[config.mk]
export PLATFORM = ihp-sg13g2
export DESIGN_NAME = mips_run_monitor
export DESIGN_NICKNAME = d
export VERILOG_FILES = /design/src/rtl/mips_run_monitor.sv
export SDC_FILE = /design/constraint.sdc
export NUM_CORES = 1
export LEC_CHECK = 0
export BUFFER_PORTS_ARGS = -buffer_cell sg13g2_buf_1
export CAP_MARGIN = 10
export CORE_MARGIN = 20
export CORE_UTILIZATION = 25
export DETAILED_ROUTE_END_ITERATION = 10
export SYNTH_ARGS = -nofsm -noshare
export SYNTH_HDL_FRONTEND = slang
export SYNTH_SLANG_ARGS = --single-unit
export TNS_END_PERCENT = 50
[constraint.sdc]
create_clock -name clk -period 2.45 [get_ports clk]
set_input_delay 0.245 -clock clk [delete_from_list [all_inputs] [get_ports clk]]
set_output_delay 0.245 -clock clk [all_outputs]
set_load 0.02 [all_outputs]
[src/rtl/mips_run_monitor.sv]
// Run monitor for the Harvard MIPS CPU benches: watches the CPU status and bus
// strobes and produces one sticky, registered pass/fail verdict with counters.
module mips_run_monitor #(
  parameter int unsigned TIMEOUT_CYCLES = 40,
  parameter int unsigned START_TIMEOUT  = 4,
  parameter logic [31:0] RESET_VECTOR   = 32'hBFC00000,
  parameter logic [31:0] EXPECTED_V0    = 32'h0,
  parameter bit          CHECK_V0       = 1'b1
) (
  input  logic        clk,
  input  logic        rst,
  input  logic        active,
  input  logic [31:0] register_v0,
  input  logic [31:0] instr_address,
  input  logic        instr_read,
  input  logic [31:0] data_address,
  input  logic        data_read,
  input  logic        data_write,
  input  logic [3:0]  byte_enable,
  output logic        done,
  output logic        pass,
  output logic [2:0]  fail_code,
  output logic [31:0] cycle_count,
  output logic [31:0] final_v0,
  output logic [31:0] fetch_count
);

  localparam logic [2:0] FC_NONE        = 3'd0;
  localparam logic [2:0] FC_NOT_STARTED = 3'd1;
  localparam logic [2:0] FC_TIMEOUT     = 3'd2;
  localparam logic [2:0] FC_BAD_VECTOR  = 3'd3;
  localparam logic [2:0] FC_MISALIGNED  = 3'd4;
  localparam logic [2:0] FC_BUS_CONFL   = 3'd5;
  localparam logic [2:0] FC_BAD_BE      = 3'd6;
  localparam logic [2:0] FC_V0_MISMATCH = 3'd7;

  typedef enum logic [1:0] {IDLE, RUN, DONE, ERROR} state_t;

  state_t      state_q, state_d;
  logic        done_d, pass_d, first_fetch_q, first_fetch_d;
  logic [2:0]  code_d, run_code;
  logic [31:0] cycle_d, v0_d, fetch_d, cyc_inc;

  // The data address is carried for completeness only; nothing checks it.
  logic unused_data_address;
  assign unused_data_address = ^data_address;

  assign cyc_inc = cycle_count + 32'd1;

  // RUN-state error code; lowest-numbered condition wins. Timeout needs
  // active=1, so it can never collide with a completion on the same edge.
  always_comb begin
    run_code = FC_NONE;
    if (cyc_inc == 32'(TIMEOUT_CYCLES) && active)
      run_code = FC_TIMEOUT;
    else if (instr_read && !first_fetch_q && instr_address != RESET_VECTOR)
      run_code = FC_BAD_VECTOR;
    else if (instr_read && instr_address[1:0] != 2'b00)
      run_code = FC_MISALIGNED;
    else if (data_read && data_write)
      run_code = FC_BUS_CONFL;
    else if ((data_read || data_write) && byte_enable == 4'b0000)
      run_code = FC_BAD_BE;
  end

  // Next-state and next-verdict logic; DONE/ERROR hold everything.
  always_comb begin
    state_d       = state_q;
    done_d        = done;
    pass_d        = pass;
    code_d        = fail_code;
    cycle_d       = cycle_count;
    v0_d          = final_v0;
    fetch_d       = fetch_count;
    first_fetch_d = first_fetch_q;
    case (state_q)
      IDLE: begin
        cycle_d = cyc_inc;
        if (active) begin
          state_d = RUN;
        end else if (cyc_inc == 32'(START_TIMEOUT)) begin
          state_d = ERROR;
          done_d  = 1'b1;
          pass_d  = 1'b0;
          code_d  = FC_NOT_STARTED;
          v0_d    = register_v0;
        end
      end
      RUN: begin
        cycle_d = cyc_inc;
        if (instr_read) begin
          fetch_d       = fetch_count + 32'd1;
          first_fetch_d = 1'b1;
        end
        if (run_code != FC_NONE) begin
          state_d = ERROR;
          done_d  = 1'b1;
          pass_d  = 1'b0;
          code_d  = run_code;
          v0_d    = register_v0;
        end else if (!active) begin
          done_d = 1'b1;
          v0_d   = register_v0;
          if (!CHECK_V0 || register_v0 == EXPECTED_V0) begin
            state_d = DONE;
            pass_d  = 1'b1;
            code_d  = FC_NONE;
          end else begin
            state_d = ERROR;
            pass_d  = 1'b0;
            code_d  = FC_V0_MISMATCH;
          end
        end
      end
      default: ;
    endcase
  end

  // State and output registers; synchronous reset aborts any run.
  always_ff @(posedge clk) begin
    if (rst) begin
      state_q       <= IDLE;
      done          <= 1'b0;
      pass          <= 1'b0;
      fail_code     <= FC_NONE;
      cycle_count   <= '0;
      final_v0      <= '0;
      fetch_count   <= '0;
      first_fetch_q <= 1'b0;
    end else begin
      state_q       <= state_d;
      done          <= done_d;
      pass          <= pass_d;
      fail_code     <= code_d;
      cycle_count   <= cycle_d;
      final_v0      <= v0_d;
      fetch_count   <= fetch_d;
      first_fetch_q <= first_fetch_d;
    end
  end

endmodule

== After elaboration in Yosys (flattened, before gate mapping) ==
Cells that the tools add are included.

* Bits in registers: 104
* Input bits: 106
* Output and inout bits: 101
* Logic and storage cells: 69

* $add $sub $neg: 2
* Equal/unequal tests: 8
* Muxes and demuxes: 33
* Reduce and logical (&&, ||, !) cells: 18

{| class="wikitable"
|+ Operators by type and width
! kind !! count
|-
| two-way mux 32 bit || 4
|-
| adder 32 x 1 -> 32 bit (second input constant) || 2
|-
| case mux 32 bit (2 select lines) || 1
|-
| equality test 32 x 3 -> 1 bit (second input constant) || 1
|-
| equality test 32 x 6 -> 1 bit (second input constant) || 1
|-
| zero test 32 bit || 1
|-
| inequality test 32 bit (second input constant) || 1
|-
| two-way mux 3 bit || 10
|-
| two-way mux 1 bit || 10
|-
| two-way mux 2 bit || 4
|-
| logical AND 1 bit || 6
|-
| inequality test 3 bit (second input constant) || 2
|-
| case mux 3 bit (2 select lines) || 1
|-
| zero test 4 bit || 1
|-
| inequality test 2 bit (second input constant) || 2
|-
| case mux 1 bit (2 select lines) || 2
|-
| case mux 2 bit (2 select lines) || 1
|-
| AND reduction 4 bit || 1
|-
| nonzero test 2 bit || 2
|-
| AND reduction 3 bit || 1
|-
| nonzero test 3 bit || 1
|-
| equality test 2 x 1 -> 1 bit (second input constant) || 1
|-
| zero test 2 bit || 1
|-
| AND reduction 2 bit || 1
|-
| 3 further kinds || 3
|}

== Longest topological paths before layout ==
Gate-level depths: netlist of run 1.

* Depth in word-level cells: 10
* Depth in mapped cells: 12

== Worst setup path after synthesis of run 1 ==
Ideal clock, no wire load.

* Path type: register to register
* Start: reg cycle_count[13]
* End: reg final_v0[11]
* Data arrival time: 1550 ps
* Required time: 2332 ps
* Setup slack: 782 ps
* Stages on the path, launching flop included: 12
* Buffers on the path: 4
* Period minus slack after synthesis: 1668 ps
* Cells stage by stage: dfrbpq_1 -> nand4_1 -> or4_1 -> buf_4 -> nor4_2 -> or2_2 -> a22oi_1 -> buf_4 -> and2_1 -> buf_8 -> buf_16 -> mux2_1

* Cells in the longest elaborated chain, start to end: 7
* Elaborated cells between the ends (all ways): 11

{| class="wikitable"
|+ Ends and longest elaborated chain
! what !! RTL line !! RTL
|-
| from (decl) || 23 || <nowiki>output logic [31:0] cycle_count,</nowiki>
|-
| from (signal assigned) || 135 || <nowiki>cycle_count <= cycle_d;</nowiki>
|-
| adder 32 x 1 -> 32 bit (*) || 48 || <nowiki>assign cyc_inc = cycle_count + 32'd1;</nowiki>
|-
| equality test 32 x 6 -> 1 bit || 54 || <nowiki>if (cyc_inc == 32'(TIMEOUT_CYCLES) && active)</nowiki>
|-
| logical AND 1 bit || 54 ||
|-
| two-way mux 3 bit || 54 ||
|-
| nonzero test 3 bit || 95 || <nowiki>if (run_code != FC_NONE) begin</nowiki>
|-
| inequality test 3 bit (no source line) / two-way mux 32 bit (equally long branches) || -- ||
|-
| AND reduction 4 bit (no source line) / case mux 32 bit (2 select lines) (equally long branches) || -- ||
|-
| to (signal assigned) || 136 || <nowiki>final_v0 <= v0_d;</nowiki>
|-
| to (decl) || 24 || <nowiki>output logic [31:0] final_v0,</nowiki>
|}

Mark *: on every way between the ends. The rest lies on a longest branch, timed or not.
A chain may end at the register's enable or synchronous reset.

== Worst setup path after layout of run 1 ==
* Start: reg cycle_count[9]
* End: reg final_v0[10]

The elaborated chain is that of the path after synthesis.

==> metrics, run 1 <==
status complete, but fails checks; failing checks fanout limit; R2R Setup Slk about 0.4 ns; R2R depth 9; ant diodes 0; Crit path largest cell delay 0.24 ns; routed wire length between 20000 and 25000 um; Worst Path Buf+Inv 2; leading cell types by count after synthesis dfrbpq_1 (104), nor2_1 (75), nor2b_1 (75), xor2_1 (33), mux2_1 (31); synth warn 1; Crit-path slowest cell dfrbpq_1; Initial Utilization around a quarter; nets between 900 and 1000; final instance area around 13000 um2; die width about 240 um; number of cells on the critical path 9; Top Family by Delay on Critical Path simple AND/OR/NAND/NOR gates; clock latency on the worst-skew pair 0.30 ns; unrepaired setup endpoints after global routing no; largest net degree at the start of global routing 17; cts repair resizes 0; share of layout cells above drive strength 1 3.50%; hold depth 3; endpoints failing hold 0; startpoint types flip-flop; drc violations 0; mapped cell area ~10000 um2; Critical Path RT approximately 2.6 ns; DRT antenna net count 0; Yosys top cell area share approximately half; cell count after synthesis 556; Worst setup EP type flip-flop; area of the multi-input gates ~4400 um2; clk sinks between 100 and 150; crit path DAT 2.23 ns; Vias/cell roughly 5; DR iter-0 viols around 200; setup bufs post-CTS 0; critical path peak fanout 8; All-Layer GR Usage 4.94%; First-pass DRT Iterations 4; CTS Hold Buffers Added 0; setup TNS 0 ns; Seq/Total Area, Yosys between 50% and 60%; Crit Path Category reg -> reg; max-fanout violation count 1; vias in the first global route around 4700; H-tree depth 4; pre-CTS setup slack 0.390 ns; die height 240 um; tap cells 0; Clock transition at path regs 0.03 ns; XOR/XNOR Fraction of Synth Area 8.57%; CTS max path bufs 2; Compound-Gate Fraction of Synth Area 2.32%; worst setup margin between 0.4 and 0.5 ns; Root Driver buf_8; max cap viols 0; crit path cell chain nand4_1, nor4_1, a21oi_1, or2_2, a22oi_1, and2_1, buf_8, buf_1, mux2_2; Storage cell area 5090 um2; Syn Area/Cell 18.0 um2; #FFs+latches synth 104; final-layout fill cell count roughly 2600; area leader, netlist dfrbpq_1; Simple-Gate Fraction of Synth Area 26.8%; Leak around 1700 nW; global-route wire length before repair approximately 33000 um; worst slew pin tran between 0.3 and 0.4 ns; Slew headroom 85.8%; CTS tree done; via count about 4400; detailed placement HPWL 17200 um; final setup vio count 0; HP Class in -> reg; multiplexer share of the synthesized area under 10%; Ports 207; Period Utilization, post-route between 80% and 90%; Slew Viols, Final 0; Num CTS Buffers 17; most common cell in the synthesized netlist dfrbpq_1; Die ar. 57600 um2; distinct cell type count after synthesis 35; initial antenna violation count 0; Cell Area, Placed about 12000 um2; IO buf count between 150 and 200; crit path time final 2.05 ns; largest cells by area after synthesis dfrbpq_1 (51%), nor2b_1 (6.8%), mux2_1 (5.6%), nor2_1 (5.4%), xor2_1 (4.8%); VDD IR max 0.00467 V; PwrDens roughly 340 nW/um2; Post-synth top flop dfrbpq_1; clk_skew roughly 0.0048 ns; Cell Rows 52; grt ovf 0; fmax 488 MHz; main combinational cell family by area after synthesis simple AND/OR/NAND/NOR gates; Overall Power approximately 0.0043 W; core area about 39000 um2; routability cong. ~0.54; Syn-to-layout area delta 26.5%; drt wl/cell 24.4 um
## cell type report
cell class,count,area share [%]
Clock buffer,17,5.93
Clock inverter,8,0.344
Multi-Input combinational cell,408,35.0
Tie cell,104,5.97
Timing Repair Buffer,204,11.9
Sequential cell,104,40.3
Inverter,13,0.560
## per-stage QoR
step	hold WS, ns	cells	util, %
3_5_place_dp	0.283	833	30.2
3_3_place_gp	0.280	833	30.2
2_1_floorplan	0.270	659	-
6_report	0.214	858	32.2
5_1_grt	0.191	858	32.2
4_1_cts	0.190	858	32.2
## worst paths after layout
| check | from | endpoint |
|---|---|---|
| worst min register to register | first_fetch_q | first_fetch_q |
| worst max-delay path | cycle_count[9] | final_v0[10] |
| worst min-delay path | register_v0[3] | final_v0[3] |
| worst max register to register | cycle_count[9] | final_v0[10] |
## flip-flops by register name, summed over array words and instances (netlist names)
name and count:
final_v0 32, pass 1, done 1, fail_code 3
fetch_count 32, first_fetch_q 1, state_q 2, cycle_count 32
## kinds of logic after synthesis
| group | count (synthesis) |
|---|---|
| buffers and inverters | 43 |
| muxes | 36 |
| xor gates and xnor gates | 59 |
| other | 1 |
| DFF | 104 |
| and+or+nand+nor | 291 |
| AOI/OAI and AO/OA | 22 |
## worst register-to-register path, delay by kind of cell, from the launching register on
kind	cells	stage delay, ns
flip-flops	1	0.24
AND/OR/NAND/NOR	4	0.80
AO/OA/AOI/OAI	2	0.36
buffers and inverters	2	0.30
multiplexers	1	0.22
## cells in the final DEF, fill, tap and decap left out, types with 6 or more instances in the layout
cell type / n
buf_1: 201
dfrbpq_1: 104
tiehi: 104
nor2b_1: 75
nor2_1: 75
xor2_1: 33
mux2_1: 31
nand2_1: 29
nor4_1: 26
xnor2_1: 26
inv_1: 21
nand4_1: 19
nand3_1: 19
buf_16: 16
and2_1: 11
and4_1: 9
a21oi_1: 7
nor3_1: 6
o21ai_1: 6
## report_power, final
group | switching, W | internal [W] | total [W]
Combinational | 0.000184 | 0.000168 | 0.000352
Clock | 0.000514 | 0.000987 | 0.00150
Sequential | 0.0000261 | 0.00240 | 0.00242
Total | 0.000724 | 0.00355 | 0.00428
## metal layers
| layer | share of wire, % | global-route usage [%] | wire length (um) |
|---|---|---|---|
| Metal2 | 58 | 12.9 | 12100 |
| Metal3 | 41 | 7.50 | 8620 |
| Metal4 | 1.2 | 0 | 262 |
| Metal5 | 0 | 0 | 0 |
Note: power is estimated with default switching activity, not from simulation.
==> run 2, diff against run 1 <==
Clock period 2.45 ns to 2.1 ns, I/O delays scaled along.
==> metrics, run 2 (synthesized netlist as in run 1, its figures left out) <==
status complete, but fails checks; failing checks fanout limit; critical path peak fanout 8 (unchanged); Slew Viols, Final 0 (unchanged); largest net degree at the start of global routing 17 (unchanged); share of layout cells above drive strength 1 3.82% (+0.32 points); unrepaired setup endpoints after global routing no; Die ar. 57600 um2 (unchanged); startpoint types flip-flop; CTS tree done; Initial Utilization 25.5% (unchanged); WL Metal3 9150 um (+6.2%); DRT antenna net count 0 (unchanged); final setup vio count 0 (unchanged); Routed Metal4 length 258 um (-1.5%); Cell Rows 52 (unchanged); Root Driver buf_8; final-layout fill cell count 2597 (-0.42%); core area 39200 um2 (unchanged); commonest cells after routing, fill and taps aside buf_1 (205), dfrbpq_1 (104), tiehi (104), nor2b_1 (75), nor2_1 (75); Num CTS Buffers 17 (unchanged); global-route wire length before repair 32600 um (unchanged); crit path time final 1.86 ns (-0.191 ns); ant diodes 0 (unchanged); Period Utilization, post-route 88.4% (+4.8 points); crit path cell chain nand4_1, or4_1, nor4_2, or2_2, a22oi_1, and2_2, buf_4, mux2_1; tap cells 0 (unchanged); post-route Metal2 wirelength 12000 um (-0.97%); initial antenna violation count 0 (unchanged); drc violations 0 (unchanged); Ports 207 (unchanged); drt wl/cell 24.8 um (+1.3%); endpoints failing hold 0 (unchanged); VDD IR max 0.00500 V (+7.1%); nets 964 (+0.63%); Worst setup EP type flip-flop; via count 4441 (+2.0%); hold depth 3 (unchanged); Clock transition at path regs 0.03 ns (about the same); vias in the first global route 4540 (-3.6%); die height 240 um (unchanged); routability cong. 0.542 (-0.22%); CTS Hold Buffers Added 0 (unchanged); clk_skew 0.00626 ns (+0.00145 ns); All-Layer GR Usage 5.00% (+0.051 points); H-tree depth 4 (unchanged); die width 240 um (unchanged); Syn-to-layout area delta 27.1%; clk sinks 104 (unchanged); setup TNS 0 ns (unchanged); CTS max path bufs 2 (unchanged); commonest non-fill, non-tap cell in the layout buf_1; fmax 539 MHz (+10%); Leak 1710 nW (-0.32%); Crit Path Category reg -> reg; Top Family by Delay on Critical Path simple AND/OR/NAND/NOR gates; IO buf count 174 (unchanged); Crit path largest cell delay 0.32 ns (+0.08 ns); top flop regs cycle_count (32), fetch_count (32), final_v0 (32); worst slew pin tran 0.288 ns (-0.0681 ns); grt ovf 0 (unchanged); max cap viols 0 (unchanged); detailed placement HPWL 17300 um (+0.44%); PwrDens 397 nW/um2 (+17%); Crit-path slowest cell or4_1; Critical Path RT 2.28 ns (-0.35 ns); Vias/cell 5.14 (+1.3%); routed wire length 21400 um (+2.0%); R2R depth 8 (-1); setup bufs post-CTS 0 (unchanged); crit path DAT 2.04 ns (-0.19 ns); clock latency on the worst-skew pair 0.30 ns (about the same); Slew headroom 88.5% (+2.7 points); Worst Path Buf+Inv 1 (-1); final core area utilization 32.4% (+0.17 points); number of cells on the critical path 8 (-1); max-fanout violation count 1 (unchanged); First-pass DRT Iterations 4 (unchanged); HP Class in -> reg; DR iter-0 viols 169 (-14%)
==> run 2: path summary, 6_finish.rpt <==
kind,startpoint,endpoint,slack (ns)
max reg2reg,cycle_count[13],final_v0[0],0.24
min reg2reg,done,done,0.29
max,cycle_count[13],final_v0[0],0.24
min,register_v0[14],final_v0[14],0.17
==> run 2: worst register-to-register path: cells and delay by family, from the launching register on <==
family	cells	stage delay (ns)
compound gates	1	0.08
buf+inv	1	0.15
mux	1	0.14
simple gates	5	1.15
flops	1	0.23
==> run 2: per-layer routing <==
metal   GRT usage [%]  vias to the layer above  share of wire [%]
Metal2           12.9                     1935                 56
Metal3           7.66                       38                 43
Metal5              0                        -                  0
Metal1              -                     2468                  -
Metal4              0                        0                1.2
==> run 2: what timing repair did <==
item                       4_1_cts  5_1_grt
gates resized for setup          0        1
hold endpoints to repair         0        0
setup endpoints to repair        0        7
==> run 2: area by class of cell <==
class | instances | area [um2] | share of cell area [%]
clock buffers | 17 | 749 | 5.90
inverters | 13 | 70.8 | 0.557
clock inverters | 8 | 43.5 | 0.343
flip-flops and latches | 104 | 5090 | 40.1
repair buffers | 210 | 1560 | 12.3
multi-input cells | 408 | 4430 | 34.9
tie cells | 104 | 755 | 5.94
==> run 2: stage by stage <==
step | instances | hold slack, ns | setup slack [ns] | power, W | cell area [um2]
3_5_place_dp | 839 | 0.287 | 0.115 | 0.00328 | 11900
6_report | 864 | 0.174 | 0.244 | 0.00504 | 12700
4_1_cts | 864 | 0.147 | 0.136 | 0.00512 | 12700
3_3_place_gp | 839 | 0.280 | 0.0999 | 0.00327 | 11900
5_1_grt | 864 | 0.145 | 0.0957 | 0.00523 | 12700
2_1_floorplan | 659 | 0.270 | 0.432 | 0.00317 | 10700
==> run 2: report_power, final <==
| group | internal, W | total [W] | switching, W |
|---|---|---|---|
| logic | 0.000205 | 0.000421 | 0.000216 |
| registers | 0.00280 | 0.00283 | 0.0000315 |
| clock network | 0.00115 | 0.00179 | 0.000638 |
| total | 0.00415 | 0.00504 | 0.000886 |
==> run 3, diff against run 2 <==
Clock period 2.1 ns to 1.7 ns, I/O delays scaled along.
==> metrics, run 3 (synthesized netlist as in run 1, its figures left out) <==
status complete, but fails checks; failing checks fanout limit; nets 1009 (+4.7%); crit path DAT 1.81 ns (-0.23 ns); grt ovf 0 (unchanged); max-fanout violation count 1 (unchanged); final-layout fill cell count 2591 (-0.23%); final instance area 13200 um2 (+3.9%); via count 4623 (+4.1%); CTS max path bufs 2 (unchanged); NetSw 0.00108 W (+22%); Clock Power Share 34.9% (-0.7 points); hold depth 3 (unchanged); Leak 1680 nW (-1.5%); share of layout cells above drive strength 1 4.84% (+1.0 points); All-Layer GR Usage 5.13% (+0.14 points); Worst setup EP type flip-flop; clock latency on the worst-skew pair 0.30 ns (about the same); worst slew pin tran 0.298 ns (+0.00975 ns); commonest cells after routing, fill and taps aside buf_1 (246), tiehi (104), dfrbpq_1 (102), nor2b_1 (75), nor2_1 (75); Sequential Power Share 55.7% (-0.4 points); worst setup margin 0.0738 ns (-0.170 ns); P_int 0.00519 W (+25%); DR iter-0 viols 183 (+8.3%); ant diodes 0 (unchanged); unrepaired setup endpoints after global routing yes; PwrDens 475 nW/um2 (+20%); Vias/cell 5.09 (-1.1%); Die ar. 57600 um2 (unchanged); R2R depth 10 (+2); max cap viols 0 (unchanged); die height 240 um (unchanged); Num CTS Buffers 17 (unchanged); Critical Path RT 1.88 ns (-0.40 ns); Crit path largest cell delay 0.21 ns (-0.11 ns); Slew Viols, Final 0 (unchanged); drc violations 0 (unchanged); Period Utilization, post-route 95.7% (+7.3 points); Crit Path Category reg -> reg; Ports 207 (unchanged); DRT antenna net count 0 (unchanged); Clock transition at path regs 0.03 ns (about the same); fmax 615 MHz (+14%); final core area utilization 33.6% (+1.3 points); final setup vio count 0 (unchanged); critical path peak fanout 8 (unchanged); endpoints failing hold 0 (unchanged); VDD IR max 0.00624 V (+25%); final std cells w/o fill 909 (+5.2%); crit path cell chain nand4_1, buf_2, or4_1, nor4_2, or2_2, a22oi_1, and2_2, buf_16, buf_8, mux2_1; global-route wire length before repair 33400 um (+2.5%); commonest non-fill, non-tap cell in the layout buf_1; startpoint types flip-flop; pre-CTS setup slack -0.00749 ns (-0.123 ns); Worst Path Buf+Inv 3 (+2); Initial Utilization 25.5% (unchanged); Syn-to-layout area delta 32.1%; routed wire length 22200 um (+3.7%); top flop regs cycle_count (32), fetch_count (32), final_v0 (32); clk sinks 104 (unchanged); Root Driver buf_8; IO buf count 174 (unchanged); placed cell count 877 (+4.5%); Cell Area, Placed 12300 um2 (+2.8%); Cell Rows 52 (unchanged); initial antenna violation count 0 (unchanged); drt wl/cell 24.4 um (-1.5%); detailed placement HPWL 18200 um (+5.1%); tap cells 0 (unchanged); vias in the first global route 4758 (+4.8%); clk_skew 0.00376 ns (-0.00251 ns); H-tree depth 4 (unchanged); die width 240 um (unchanged); largest net degree at the start of global routing 17 (unchanged); number of cells on the critical path 10 (+2); Slew headroom 88.1% (-0.39 points); First-pass DRT Iterations 4 (unchanged); Crit-path slowest cell nor4_2; HP Class in -> reg; Gate power share 9.4% (+1.0 points); core area 39200 um2 (unchanged); switching fraction of total power 17.3% (-0.29 points); Top Family by Delay on Critical Path simple AND/OR/NAND/NOR gates; routability cong. 0.545 (+0.61%); crit path time final 1.63 ns (-0.230 ns); CTS tree done
-- run 3: cell count changes in the layout (fill, tap and decap cells not counted), moves of 3 or more --
cell / previous run / this run
buf_4: 3 / 0
nor4_1: 26 / 23
buf_16: 16 / 19
nor4_2: 3 / 6
buf_1: 205 / 246
-- run 3: layer usage --
layer,global-route usage [%],part of all wire (%),up-vias,wire length (um)
Metal5,0,0,-,0
Metal3,7.98,43,54,9510
Metal1,-,-,2574,-
Metal4,0,1.4,0,311
Metal2,13.1,56,1995,12300
-- run 3: area by class of cell --
cell class,count,area [um2],share of cell area [%]
tie,104,755,5.72
clock buffer,17,749,5.67
multi-input combinational,408,4470,33.9
sequential,104,5100,38.6
timing repair buffer,255,2020,15.3
clock inverter,8,43.5,0.330
inverter,13,70.8,0.536
-- run 3: what timing repair did --
| action | in CTS | in global routing |
|---|---|---|
| endpoints found under the hold margin | 0 | 0 |
| setup buffers | 1 | 6 |
| pin swaps | 2 | 7 |
| gates cloned | 0 | 0 |
| hold buffers | 0 | 0 |
| setup endpoints to repair | 6 | 37 |
| gates resized for setup | 1 | 10 |
-- run 3: power groups by stage --
stage / Sequential [W] / Combinational (W) / Clock (W)
3_3_place_gp: 0.00352 / 0.000561 / 0
4_1_cts: 0.00349 / 0.000568 / 0.00227
6_report: 0.00349 / 0.000591 / 0.00219
5_1_grt: 0.00350 / 0.000645 / 0.00236
2_1_floorplan: 0.00357 / 0.000344 / 0
3_5_place_dp: 0.00353 / 0.000567 / 0
-- run 3: path summary, 6_finish.rpt --
check / from / to / slack [ns]
worst max-delay path: cycle_count[14] / final_v0[0] / 0.07
worst min register to register: done / done / 0.29
worst max register to register: cycle_count[14] / final_v0[0] / 0.07
worst min-delay path: register_v0[15] / final_v0[15] / 0.14
-- run 3: worst register-to-register path, stage by stage, from the launching register on --
cell and delay (ns):
dfrbpq_1 0.19, nand4_1 0.11, buf_2 0.11, or4_1 0.19, nor4_2 0.21, or2_2 0.16
a22oi_1 0.09, and2_2 0.15, buf_16 0.10, buf_8 0.09, mux2_1 0.13
-- run 3: stage by stage --
stage                     TNS, ns  hold slack, ns  power [W]
after CTS                       0           0.110    0.00633
after detailed placement  -0.0200           0.285    0.00409
final                           0           0.137    0.00627
after global routing        -2.38           0.109    0.00650
after floorplan                 0           0.270    0.00392
after global placement    -0.0679           0.279    0.00408
